<file path="src/rtl/bu_pkg.sv">
// Shared definitions for the Montgomery lift / reduction datapath:
// word width, modulus widths, FSM state encoding and modulus construction.
package bu_pkg;

    localparam int W_WORD   = 13;
    localparam int QH_WIDTH = 19;
    localparam int Q_WIDTH  = 32;

    typedef enum logic [1:0] {
        IDLE  = 2'd0,
        PREP  = 2'd1,
        SHIFT = 2'd2,
        DONE  = 2'd3
    } state_t;

    // The low word of q is fixed to 1, so only the high part is transported.
    function automatic logic [Q_WIDTH-1:0] make_q(input logic [QH_WIDTH-1:0] qh);
        return {qh, 13'd1};
    endfunction

endpackage

</file>
<file path="src/rtl/moddbl_32.sv">
// Combinational modular doubling (or plain conditional subtract when sub_only
// is set). Works at Q_WIDTH+1 bits so the doubled value is never truncated.
module moddbl_32
    import bu_pkg::*;
(
    input  logic [Q_WIDTH-1:0] x,
    input  logic [Q_WIDTH-1:0] q,
    input  logic               sub_only,
    output logic [Q_WIDTH-1:0] r
);

    logic [Q_WIDTH:0] y_s;
    logic [Q_WIDTH:0] q_ext_s;
    logic [Q_WIDTH:0] diff_s;

    // One conditional subtraction; caller guarantees y < 2q.
    always_comb begin
        y_s     = {1'b0, x};
        q_ext_s = {1'b0, q};
        if (sub_only) begin
            y_s = {1'b0, x};
        end else begin
            y_s = {x, 1'b0};
        end
        diff_s = y_s - q_ext_s;
        if (y_s >= q_ext_s) begin
            r = diff_s[Q_WIDTH-1:0];
        end else begin
            r = y_s[Q_WIDTH-1:0];
        end
    end

endmodule

</file>
<file path="src/rtl/montlift_32.sv">
// Serial Montgomery-domain entry converter: T = A * 2^(13*L_ROUNDS) mod q,
// computed by one reduction step followed by N modular doublings.
module montlift_32
    import bu_pkg::*;
#(
    parameter int L_ROUNDS = 2,
    parameter int Q_WIDTH  = 32
) (
    input  logic                clk,
    input  logic                rst,
    input  logic [18:0]         qH,
    input  logic                in_valid,
    output logic                in_ready,
    input  logic [Q_WIDTH-1:0]  A,
    output logic                out_valid,
    input  logic                out_ready,
    output logic [Q_WIDTH-1:0]  T,
    output logic                busy
);

    localparam int N_DBL = W_WORD * L_ROUNDS;
    localparam int CNT_W = (N_DBL == 0) ? 1 : $clog2(N_DBL + 1);

    state_t             state_q, state_d;
    logic [Q_WIDTH-1:0] x_q, x_d;
    logic [Q_WIDTH-1:0] q_reg_q, q_reg_d;
    logic [CNT_W-1:0]   cnt_q, cnt_d;
    logic [Q_WIDTH-1:0] t_q, t_d;
    logic               out_valid_q, out_valid_d;
    logic               busy_q, busy_d;
    logic               in_ready_q, in_ready_d;
    logic [Q_WIDTH-1:0] mod_r_s;
    logic               sub_only_s;

    assign sub_only_s = (state_q == PREP);

    moddbl_32 u_dbl (
        .x        (x_q),
        .q        (q_reg_q),
        .sub_only (sub_only_s),
        .r        (mod_r_s)
    );

    // Next-state, datapath and registered-output computation.
    always_comb begin
        state_d     = state_q;
        x_d         = x_q;
        q_reg_d     = q_reg_q;
        cnt_d       = cnt_q;
        t_d         = t_q;
        case (state_q)
            IDLE: begin
                if (in_valid && in_ready_q) begin
                    x_d     = A;
                    q_reg_d = make_q(qH);
                    state_d = PREP;
                end else begin
                    state_d = IDLE;
                end
            end
            PREP: begin
                // A < 2^32 < 2q, so a single subtract lands in [0, q-1].
                x_d   = mod_r_s;
                cnt_d = CNT_W'(N_DBL);
                if (N_DBL == 0) begin
                    state_d = DONE;
                end else begin
                    state_d = SHIFT;
                end
            end
            SHIFT: begin
                x_d   = mod_r_s;
                cnt_d = cnt_q - CNT_W'(1);
                if (cnt_q == CNT_W'(1)) begin
                    state_d = DONE;
                end else begin
                    state_d = SHIFT;
                end
            end
            DONE: begin
                if (out_ready) begin
                    state_d = IDLE;
                end else begin
                    state_d = DONE;
                end
            end
            default: begin
                state_d = IDLE;
            end
        endcase

        // T is captured once on entry to DONE and held until the next result.
        if ((state_d == DONE) && (state_q != DONE)) begin
            t_d = x_d;
        end else begin
            t_d = t_q;
        end
        out_valid_d = (state_d == DONE);
        busy_d      = (state_d != IDLE);
        in_ready_d  = (state_d == IDLE);
    end

    // State and output registers with synchronous active-low reset.
    always_ff @(posedge clk) begin
        if (!rst) begin
            state_q     <= IDLE;
            x_q         <= '0;
            q_reg_q     <= '0;
            cnt_q       <= '0;
            t_q         <= '0;
            out_valid_q <= 1'b0;
            busy_q      <= 1'b0;
            in_ready_q  <= 1'b1;
        end else begin
            state_q     <= state_d;
            x_q         <= x_d;
            q_reg_q     <= q_reg_d;
            cnt_q       <= cnt_d;
            t_q         <= t_d;
            out_valid_q <= out_valid_d;
            busy_q      <= busy_d;
            in_ready_q  <= in_ready_d;
        end
    end

    assign out_valid = out_valid_q;
    assign T         = t_q;
    assign busy      = busy_q;
    assign in_ready  = in_ready_q;

endmodule

</file>
<file path="config.mk">
export PLATFORM = asap7
export DESIGN_NAME = montlift_32
export DESIGN_NICKNAME = d
export VERILOG_FILES = /design/src/rtl/bu_pkg.sv /design/src/rtl/moddbl_32.sv /design/src/rtl/montlift_32.sv
export SDC_FILE = /design/constraint.sdc
export NUM_CORES = 1
export LEC_CHECK = 0
export ABC_CLOCK_PERIOD_IN_PS = 1250
export BUFFER_PORTS_ARGS = -buffer_cell BUFx4_ASAP7_75t_R
export CAP_MARGIN = 20
export CORE_UTILIZATION = 28
export CORNER = BC
export DETAILED_ROUTE_END_ITERATION = 10
export PLACE_DENSITY_LB_ADDON = 0.2
export SYNTH_ARGS = -nofsm -noshare
export SYNTH_HDL_FRONTEND = slang
export SYNTH_HIERARCHICAL = 1
export SYNTH_MINIMUM_KEEP_SIZE = 0
export SYNTH_SLANG_ARGS = --single-unit
</file>
<file path="constraint.sdc">
# times in ps, capacitances in fF
create_clock -name clk -period 1250 [get_ports clk]
set_clock_uncertainty 5 [all_clocks]
set_input_delay 125 -clock clk [delete_from_list [all_inputs] [get_ports clk]]
set_output_delay 125 -clock clk [all_outputs]
set_load 2 [all_outputs]
</file>
==> results.toml, run 1 <==
[power]
p_leak_uw = 0.108
irDropWorstVdd_v = 0.00206
cellPowerDensity_nw_per_um2 = 6150

[run_status]
outcome = "complete, no violations"

[routing]
vias_per_cell = 7.43
post_drt_wl_per_cell_um = 2.48
dr.pass1.iters = 4
drtIter0Drc = 268
wirelength_um = 3430
drc = 0
num_vias = 10300
drtAntennaViolNets = 0

[clock_network]
cts_setup_buffers = 0
cts.sinks = 94
clock_path_buffers = 2
holdBufCountCts = 0
htreeDepth = 3
cts_tree = "built"
clk_latency_ps = 45
clkTransAtPathRegs_ps = 16
root_buffer = "BUFx8"
cts_resized = 0
cts_buffers = 9

[floorplan]
rows = 81
die_x_um = 24.1
initial_core_util = 0.284
die_area_sq_um = 581
dieHeight_um = 24.1
core_area_sq_um = 482
io_pins = 90

[timing]
setup_viol_count_final = 0
setup-tns-final_ps = 0
slew_headroom = 0.346
hold_viol_final = 0
fin_crit_sh = 0.539
rsz0062_at_grt = "false"
worst_slack_ps = 577
worstMarginPinSlew_ps = 209
fmax_mhz = 1490
period_minus_slack_ps = 673
drv_slew = 0

[synth]
ys_types = 40
seq_area_frac_synth = 0.200
yosys_warnings = 33
synth_area_leaders = "DFFHQNx1, OA21x2, XNOR2x2, NAND2x1, AO21x1"
syn_avg_cell_area_sq_um = 0.115
synth_area_leader_cell = "DFFHQNx1"
synthCells = 1193
syn_area_sq_um = 137
synth-seq-cells = 94
synthDominantCellAreaShare = 0.200

[finish]
area_growth_pct = 6.67
final_core_utilization = 0.303
nets = 1271
drive_above_1_share = 0.504
diodes = 0
instances_no_fill = 1382
finalInstanceArea_sq_um = 146

[grt]
grt_util_m3 = 0.128
grt.busiest_layer = "M2"
grt_usage = 0.0707
grt-ovfl-total = 0
grt_first_pass_wirelength_um = 5170
global_route.usage.m2 = 0.183
grt_max_degree = 94
grt_pass1_vias = 9117
grtUsagem4 = 0.0172

[critical_path]
endpoint_kind = "flip-flop"
path_class = "flip-flop to flip-flop"
startpoint_type = "flip-flop"
crit_arrival_ps = 705
cp_max_fo = 93
worstPathRequired_ps = 1282

[place]
dp_slack_ps = 586
dp_hpwl_um = 2440
dp_cells = 1366
gp_congestion = 0.553
dpl_cell_area_sq_um = 143
port-buffer-count = 89

[flow_run]
max-cap-violations = 0

[worst_hold_path]
hp-class = "flip-flop to flip-flop"
## routing by layer
metal  vias to the layer above  wire length, um  share of wire
M2                        5784             1630           0.47
M4                          62              203          0.059
M5                           0               76          0.022
M7                           -                0              0
M3                         410             1530           0.44
M1                        4015                -              -
M6                           0                0              0
## cells in the final DEF, fill, tap and decap left out, types with 2 or more instances in the layout
cell type and n:
AOI22x1 3, AO221x1 39, AO21x1 88, OR3x1 12
AND3x1 53, DFFHQNx1 94, OA211x2 24, INVx2 2
OA21x2 192, XOR2x2 3, AND2x2 79, XNOR2x2 105
XNOR2x1 14, INVx1 136, TIELOx1 20, AOI211x1 2
CKINVDCx5p33 2, OAI21x1 5, OR2x2 44, NOR2x1 34
OA222x2 21, BUFx8 9, AND4x1 3, AOI21x1 4
INVx5 2, BUFx4 89, AND2x4 3, OR4x1 4
MAJx2 32, NAND2x1 89
## Yosys cell counts
cell	n
AND2x2	79
AND2x4	3
AND3x1	53
AND4x1	3
AND4x2	1
AO21x1	88
AO21x2	1
AO221x1	39
AO32x1	1
AOI211x1	2
AOI21x1	4
AOI22x1	3
BUFx12f	1
BUFx2	67
BUFx3	16
BUFx4f	4
BUFx6f	10
DFFHQNx1	94
FAx1	1
INVx1	136
INVx2	2
INVx4	1
MAJx2	32
NAND2x1	89
NAND3x1	1
NOR2x1	34
OA211x2	24
OA21x2	192
OA222x2	21
OA31x2	1
OAI21x1	5
OAI22x1	1
OR2x2	44
OR3x1	12
OR4x1	4
OR5x1	1
TIELOx1	1
XNOR2x1	14
XNOR2x2	105
XOR2x2	3
## registers in the layout (all words and copies together), names as in the netlist
| name | count |
|---|---|
| T | 32 |
| in_ready | 1 |
| busy | 1 |
| x_q | 32 |
| q_reg_q | 20 |
| state_q | 2 |
| cnt_q | 5 |
| out_valid | 1 |
## worst max-delay path, stage by stage (launching register included)
cell	delay, ps
DFFHQNx1	65
INVx4	17
AND2x4	55
INVx2	96
AO21x1	41
XNOR2x2	22
NAND2x1	9
OR2x2	20
OR3x1	23
OR4x1	26
OA211x2	29
AO21x1	21
OR4x1	28
AND4x2	59
OR2x2	32
XNOR2x2	21
OA21x2	15
AO221x1	18
OA21x2	17
## metrics by stage
| step | hold slack, ps | total power [uW] |
|---|---|---|
| detailed placement | 31.9 | 808 |
| finish | 32.4 | 898 |
| CTS | 32.2 | 902 |
| global route | 34.2 | 932 |
| global placement | 31.7 | 810 |
| floorplan | 30.3 | 771 |
## kinds of logic after synthesis
group | synth area share
compound gates | 0.306
xor+xnor | 0.144
fa+ha+maj | 0.0322
flops | 0.200
buf+inv | 0.107
other cells | 0.000320
simple gates | 0.210
## worst paths after layout
kind         startpoint          to  slack, ps  cells after the start
max          state_q[0]        T[4]        577                     18
min          q_reg_q[0]  q_reg_q[0]         32                      1
max reg2reg  state_q[0]        T[4]        577                     18
min reg2reg  q_reg_q[0]  q_reg_q[0]         32                      1
## power breakdown
part	internal, uW	switching [uW]
registers	141	6.29
logic	366	292
clock network	42.8	49.6
## cell type report
class	count	area (sq um)
clock inverters	5	0.991
repair buffers	90	9.17
multi-input cells	861	94.8
flip-flops and latches	94	27.4
clock buffers	11	1.88
tie cells	20	0.875
well taps	162	4.72
fillers	2323	336
inverters	139	6.15
Power figures use the tool's default switching activity.
==> run 2: changes to the inputs <==
--- a/config.mk
+++ b/config.mk
@@ -5,7 +5,8 @@
 export SDC_FILE = /design/constraint.sdc
 export NUM_CORES = 1
 export LEC_CHECK = 0
-export ABC_CLOCK_PERIOD_IN_PS = 1250
+export ABC_AREA = 1
+export ABC_CLOCK_PERIOD_IN_PS = 680
 export BUFFER_PORTS_ARGS = -buffer_cell BUFx4_ASAP7_75t_R
 export CAP_MARGIN = 20
 export CORE_UTILIZATION = 28
==> constraint.sdc (replaced) <==
# times in ps, capacitances in fF
create_clock -name clk -period 680 [get_ports clk]
set_clock_uncertainty 5 [all_clocks]
set_input_delay 68 -clock clk [delete_from_list [all_inputs] [get_ports clk]]
set_output_delay 68 -clock clk [all_outputs]
set_load 2 [all_outputs]
==> run 2 against run 1 <==
- synthesized cell count increased by 28%
- cell count increased by 30%
- sequential share of layout area decreased by 3.6 points
- global-route usage decreased by 0.19 points
- flip-flop and latch count unchanged
- maximum frequency increased by 28%
- clock power increased by 97%
- routed wire length increased by 15%
- largest cell class unchanged
==> results.toml, run 2 <==
[run_status]
outcome = "complete, no violations"

[routing]
num_vias = 11800
vias_per_cell = 6.55
routed.top_layer = "M5"
route.m4.wl_um = 179
drc = 0
drtIter0Drc = 124
wirelength_um = 3950
m2_length_um = 1840
dr_wl_m3_um = 1860
dr.pass1.iters = 4
post_drt_wl_per_cell_um = 2.20
drtAntennaViolNets = 0

[grt]
grt_max_degree = 75
grt_usage = 0.0688
grt_first_pass_wirelength_um = 6100
grt-ovfl-total = 0
grt_pass1_vias = 10900

[floorplan]
core_area_sq_um = 594
io_pins = 90
die_area_sq_um = 704
rows = 90
dieHeight_um = 26.5
initial_core_util = 0.284
die_x_um = 26.5

[synth]
syn_area_sq_um = 169
synth-seq-cells = 94
synthCells = 1531
ys.flop_type = "DFFHQNx1"
synth_area_leader_cell = "OAI21x1"
ys_types = 34
synth-async-reset-ratio = 0
synth-xor-area-share = 0.0304
synth_compound_area_frac = 0.307
synth_area_leaders = "OAI21x1, DFFHQNx1, NAND2x1, AOI21x1, INVx1"
yosys_warnings = 33
syn_avg_cell_area_sq_um = 0.110
synth.top_cells.by_count = "INVx1, OAI21x1, NAND2x1, NOR2x1, AOI21x1"
synth-simple-area-share = 0.369
synth.most_common_cell = "INVx1"
seq_area_frac_synth = 0.163
synth_comb_area_leader = "simple AND/OR/NAND/NOR gates"
synthDominantCellAreaShare = 0.185
synthAdderAreaFrac = 0.00199

[critical_path]
startpoint_type = "flip-flop"
cp_max_fo = 74
reg2regPathDepth = 22
endpoint_kind = "flip-flop"
ff2ff_setup_slack_ps = 153
worstPathRequired_ps = 710
path_class = "flip-flop to flip-flop"
reg2reg_to = "T[5]"
crit_arrival_ps = 557
r2r-start = "state_q[0]"
crit_end = "T[5]"
crit_start = "state_q[0]"

[clock_network]
clk_latency_ps = 45
clkTransAtPathRegs_ps = 16
cts.sinks = 94
root_buffer = "BUFx8"
clock_path_buffers = 2
cts_buffers = 9
holdBufCountCts = 0
cts_setup_buffers = 0
htreeDepth = 3
cts_tree = "built"
cts_resized = 0

[timing]
setup_viol_count_final = 0
fin_crit_sh = 0.775
fmax_mhz = 1900
hold_viol_final = 0
worstMarginPinSlew_ps = 215
period_minus_slack_ps = 527
slew_headroom = 0.328
setup-tns-final_ps = 0
drv_slew = 0
rsz0062_at_grt = "false"

[finish]
area_growth_pct = 7.20
final_core_utilization = 0.304
nets = 1668
final_cell_mix = "INVx1, OAI21x1, NAND2x1"
drive_above_1_share = 0.179
mostFrequentLayoutCell = "INVx1"
diodes = 0

[power]
p_leak_uw = 0.111
cellPowerDensity_nw_per_um2 = 14300
irDropWorstVdd_v = 0.00544

[place]
gp_congestion = 0.583
port-buffer-count = 89
dp_hpwl_um = 3290

[worst_hold_path]
hp-class = "flip-flop to flip-flop"

[flow_run]
max-cap-violations = 0
==> run 2: cell count changes after synthesis, sizes merged, moves of 48 or more <==
| cell | before | now |
|---|---|---|
| INV | 139 | 318 |
| XNOR2 | 119 | 2 |
| AND3 | 53 | 5 |
| AND2 | 82 | 26 |
| OAI21 | 5 | 268 |
| AO21 | 89 | 19 |
| AOI21 | 4 | 130 |
| NAND2 | 89 | 261 |
| OA21 | 192 | 35 |
| NOR2 | 34 | 189 |
==> run 2: worst min-delay path by stage <==
stage / from / end / slack [ps] / depth (start not counted)
6_report: q_reg_q[31] / q_reg_q[31] / 31 / 1
5_1_grt: q_reg_q[18] / q_reg_q[18] / 32 / 1
4_1_cts: q_reg_q[25] / q_reg_q[25] / 32 / 1
3_5_place_dp: q_reg_q[18] / q_reg_q[18] / 31 / 1
3_3_place_gp: q_reg_q[16] / q_reg_q[16] / 31 / 1
2_1_floorplan: q_reg_q[13] / q_reg_q[13] / 30 / 1
==> run 2: metal layers <==
layer,global-route usage,vias to the layer above
M1,-,4854
M2,0.175,6545
M3,0.134,313
M4,0.0129,66
M5,0.0117,0
M6,0,0
M7,0,-
==> run 2: stage by stage <==
stage / worst slack (ps) / hold WS [ps] / power, uW / cell area (sq um) / std cells
floorplan: 287 / 30.1 / 2200 / 170 / 1567
global placement: 178 / 31.2 / 2420 / 178 / 1781
detailed placement: 179 / 31.3 / 2420 / 178 / 1781
CTS: 181 / 31.5 / 2600 / 181 / 1797
global route: 130 / 32.2 / 2710 / 181 / 1797
finish: 153 / 31.3 / 2580 / 181 / 1797
==> run 2: worst max-delay path, stage by stage, from the launching register on <==
cell and delay [ps]:
DFFHQNx1 65, INVx1 13, NAND2x1 14, INVx2 11, BUFx6f 38, NAND2x1 38, INVx1 17, OAI21x1 12
NAND2x1 16, NAND2x1 17, NOR2x1 19, NAND2x1 15, NOR2x1 10, AOI21x1 11, OAI21x1 15, NOR2x2 22
BUFx6f 23, NAND2x1 16, OAI21x1 10, INVx1 11, OAI21x1 18, NOR3x2 19, NOR2x2 9
==> run 2: area by class of cell <==
| class | instances | area (sq um) |
|---|---|---|
| multi-input cells | 1055 | 120 |
| repair buffers | 97 | 9.96 |
| clock inverters | 2 | 0.219 |
| flip-flops and latches | 94 | 27.4 |
| fillers | 2866 | 414 |
| tie cells | 37 | 1.62 |
| clock buffers | 14 | 2.55 |
| well taps | 180 | 5.25 |
| inverters | 318 | 14.2 |
==> run 2: logic make-up after synthesis <==
group | Yosys count
AOI/OAI and AO/OA | 453
buffers and inverters | 381
DFF | 94
and+or+nand+nor | 568
adders and majority gates | 2
other | 1
xor gates and xnor gates | 32
==> run 2: power breakdown <==
part	internal, uW	total, uW	switching (uW)
logic	668	2070	1410
clock network	101	182	81.2
registers	302	328	26.1
total	1070	2580	1510
==> run 3: changes to the inputs <==
--- a/config.mk
+++ b/config.mk
@@ -6,7 +6,7 @@
 export NUM_CORES = 1
 export LEC_CHECK = 0
 export ABC_AREA = 1
-export ABC_CLOCK_PERIOD_IN_PS = 680
+export ABC_CLOCK_PERIOD_IN_PS = 461
 export BUFFER_PORTS_ARGS = -buffer_cell BUFx4_ASAP7_75t_R
 export CAP_MARGIN = 20
 export CORE_UTILIZATION = 28
==> constraint.sdc (replaced) <==
# times in ps, capacitances in fF
create_clock -name clk -period 461 [get_ports clk]
set_clock_uncertainty 5 [all_clocks]
set_input_delay 46.1 -clock clk [delete_from_list [all_inputs] [get_ports clk]]
set_output_delay 46.1 -clock clk [all_outputs]
set_load 2 [all_outputs]
==> run 3 against run 2 <==
- cell count increased by 0.67%
- hold slack got worse by 19 ps
- non-clock buffer count increased by 14
- flip-flop and latch count unchanged
- sequential share of layout area decreased by 0.15 points
- cell area increased by 0.97%
- count of clock-buffer cells in the layout decreased by 2
- power increased by 49%
- clock power increased by 52%
- register-to-register slack got worse by 130 ps
- first-iteration DRC count increased by 27%
- sequential power increased by 47%
- critical path type unchanged
- critical endpoint is now T[6]
- largest cell class unchanged
- highest routed layer unchanged
==> results.toml, run 3 (synthesized netlist as in run 2, its figures left out) <==
[routing]
drc = 0
drtIter0Drc = 158
num_vias = 11700
dr.pass1.iters = 2
drtAntennaViolNets = 0
vias_per_cell = 6.49
post_drt_wl_per_cell_um = 2.20
wirelength_um = 3990

[finish]
drive_above_1_share = 0.185
final_cell_mix = "INVx1, OAI21x1, NAND2x1"
regArea_sq_um = 27.4
instances_no_fill = 1809
final_core_utilization = 0.307
finalInstanceArea_sq_um = 183
multiInputGateArea_sq_um = 120
area_growth_pct = 8.24
mostFrequentLayoutCell = "INVx1"
nets = 1682
diodes = 0
nFillCells = 2956

[place]
dp_cells = 1795
dp_hpwl_um = 3340
gp_congestion = 0.554
dpl_cell_area_sq_um = 179
port-buffer-count = 89

[clock_network]
clk_latency_ps = 47
cts_tree = "built"
clock_path_buffers = 2
cts.sinks = 94
clkTransAtPathRegs_ps = 16
cts_buffers = 9
root_buffer = "BUFx8"
htreeDepth = 3

[grt]
global_route.usage.m2 = 0.177
grt_pass1_vias = 11300
grtUsagem4 = 0.0153
grt_max_degree = 71
grt.busiest_layer = "M2"
grt_usage = 0.0709
grt_first_pass_wirelength_um = 6220
grt-ovfl-total = 0
grt_util_m3 = 0.139

[critical_path]
startpoint_type = "flip-flop"
crit_arrival_ps = 473
cp_max_fo = 30
crit_chain = "INVx1 > NAND2x1 > INVx2 > BUFx6f > NAND2x2 > INVx1 > OAI21x1 > NAND2x1 > NAND2x1 > NOR2x1 > NAND2x1 > NOR2x1 > AOI21x1 > OAI21x1 > NOR2x2 > BUFx6f > NAND2x1 > OAI21x1 > INVx1 > OAI21x1 > NOR3x2 > NOR2x2"
crit_top_cell = "NAND2x1"
cp_top_family = "simple AND/OR/NAND/NOR gates"
path_class = "flip-flop to flip-flop"
endpoint_kind = "flip-flop"
worstPathRequired_ps = 492
slowest_delay_ps = 41
critPathSlowestCell = "DFFHQNx1"
path_buf_inv = 6

[floorplan]
rows = 90
core_area_sq_um = 594
initial_core_util = 0.284
die_area_sq_um = 704
die_x_um = 26.5
io_pins = 90
dieHeight_um = 26.5

[timing]
fmax_mhz = 2260
rsz0062_at_grt = "false"
fin_crit_sh = 0.960
setup_viol_count_final = 0
period_minus_slack_ps = 442
drv_slew = 0
hold_slack_ps = 12.3
slew_headroom = 0.335
worstMarginPinSlew_ps = 213
setup-tns-final_ps = 0
hold_viol_final = 0

[run_status]
outcome = "complete, no violations"

[flow_run]
max-cap-violations = 0

[power]
irDropWorstVdd_v = 0.00756
cellPowerDensity_nw_per_um2 = 21100
p_leak_uw = 0.113

[worst_hold_path]
hp-class = "input port to flip-flop"
-- run 3: power breakdown --
| group | leakage, uW | internal, uW | switching, uW |
|---|---|---|---|
| Sequential | 0.0153 | 446 | 36.7 |
| Clock | 0.00255 | 155 | 122 |
| Combinational | 0.0948 | 997 | 2090 |
| Total | 0.113 | 1600 | 2250 |
-- run 3: worst reg2reg max path, stage by stage (launching register included) --
cell and delay [ps]:
DFFHQNx1 41, INVx1 9, NAND2x1 12, INVx2 20, BUFx6f 23, NAND2x2 40, INVx1 13, OAI21x1 11
NAND2x1 18, NAND2x1 20, NOR2x1 22, NAND2x1 18, NOR2x1 12, AOI21x1 11, OAI21x1 16, NOR2x2 15
BUFx6f 20, NAND2x1 40, OAI21x1 8, INVx1 11, OAI21x1 18, NOR3x2 19, NOR2x2 10
-- run 3: what timing repair did --
action                                  CTS  global route
setup buffers                             0             0
hold buffers                              0             0
gates resized for setup                   0             2
endpoints found under the setup margin    0             3
-- run 3: layer usage --
metal | routed length, um | part of all wire | vias to the layer above
M1 | - | - | 4882
M2 | 1830 | 0.46 | 6479
M3 | 1900 | 0.48 | 319
M4 | 191 | 0.048 | 68
M5 | 68 | 0.017 | 0
M6 | 0 | 0 | 0
M7 | 0 | 0 | -
-- run 3: cell type report --
cell class                      instances  share of cell area
Inverter                              318              0.0777
Tie cell                               37             0.00887
Tap cell                              180              0.0288
Clock inverter                          2             0.00232
Timing Repair Buffer                  111              0.0625
Multi-Input combinational cell       1055               0.656
Sequential cell                        94               0.150
Clock buffer                           12              0.0141
-- run 3: final timing paths --
kind                    start           to  slack [ps]  cells past startpoint
setup / recovery   state_q[0]         T[6]          19                     22
hold / removal         qH[13]  q_reg_q[26]          12                      3
setup reg to reg   state_q[0]         T[6]          19                     22
hold reg to reg   q_reg_q[19]  q_reg_q[19]          31                      1
-- run 3: per-stage QoR --
step | power, uW | setup slack [ps]
finish | 3850 | 18.7
global route | 4040 | 2.31
CTS | 3880 | 32.3
detailed placement | 3600 | 29.1
global placement | 3600 | 30.0
floorplan | 3250 | 68.0
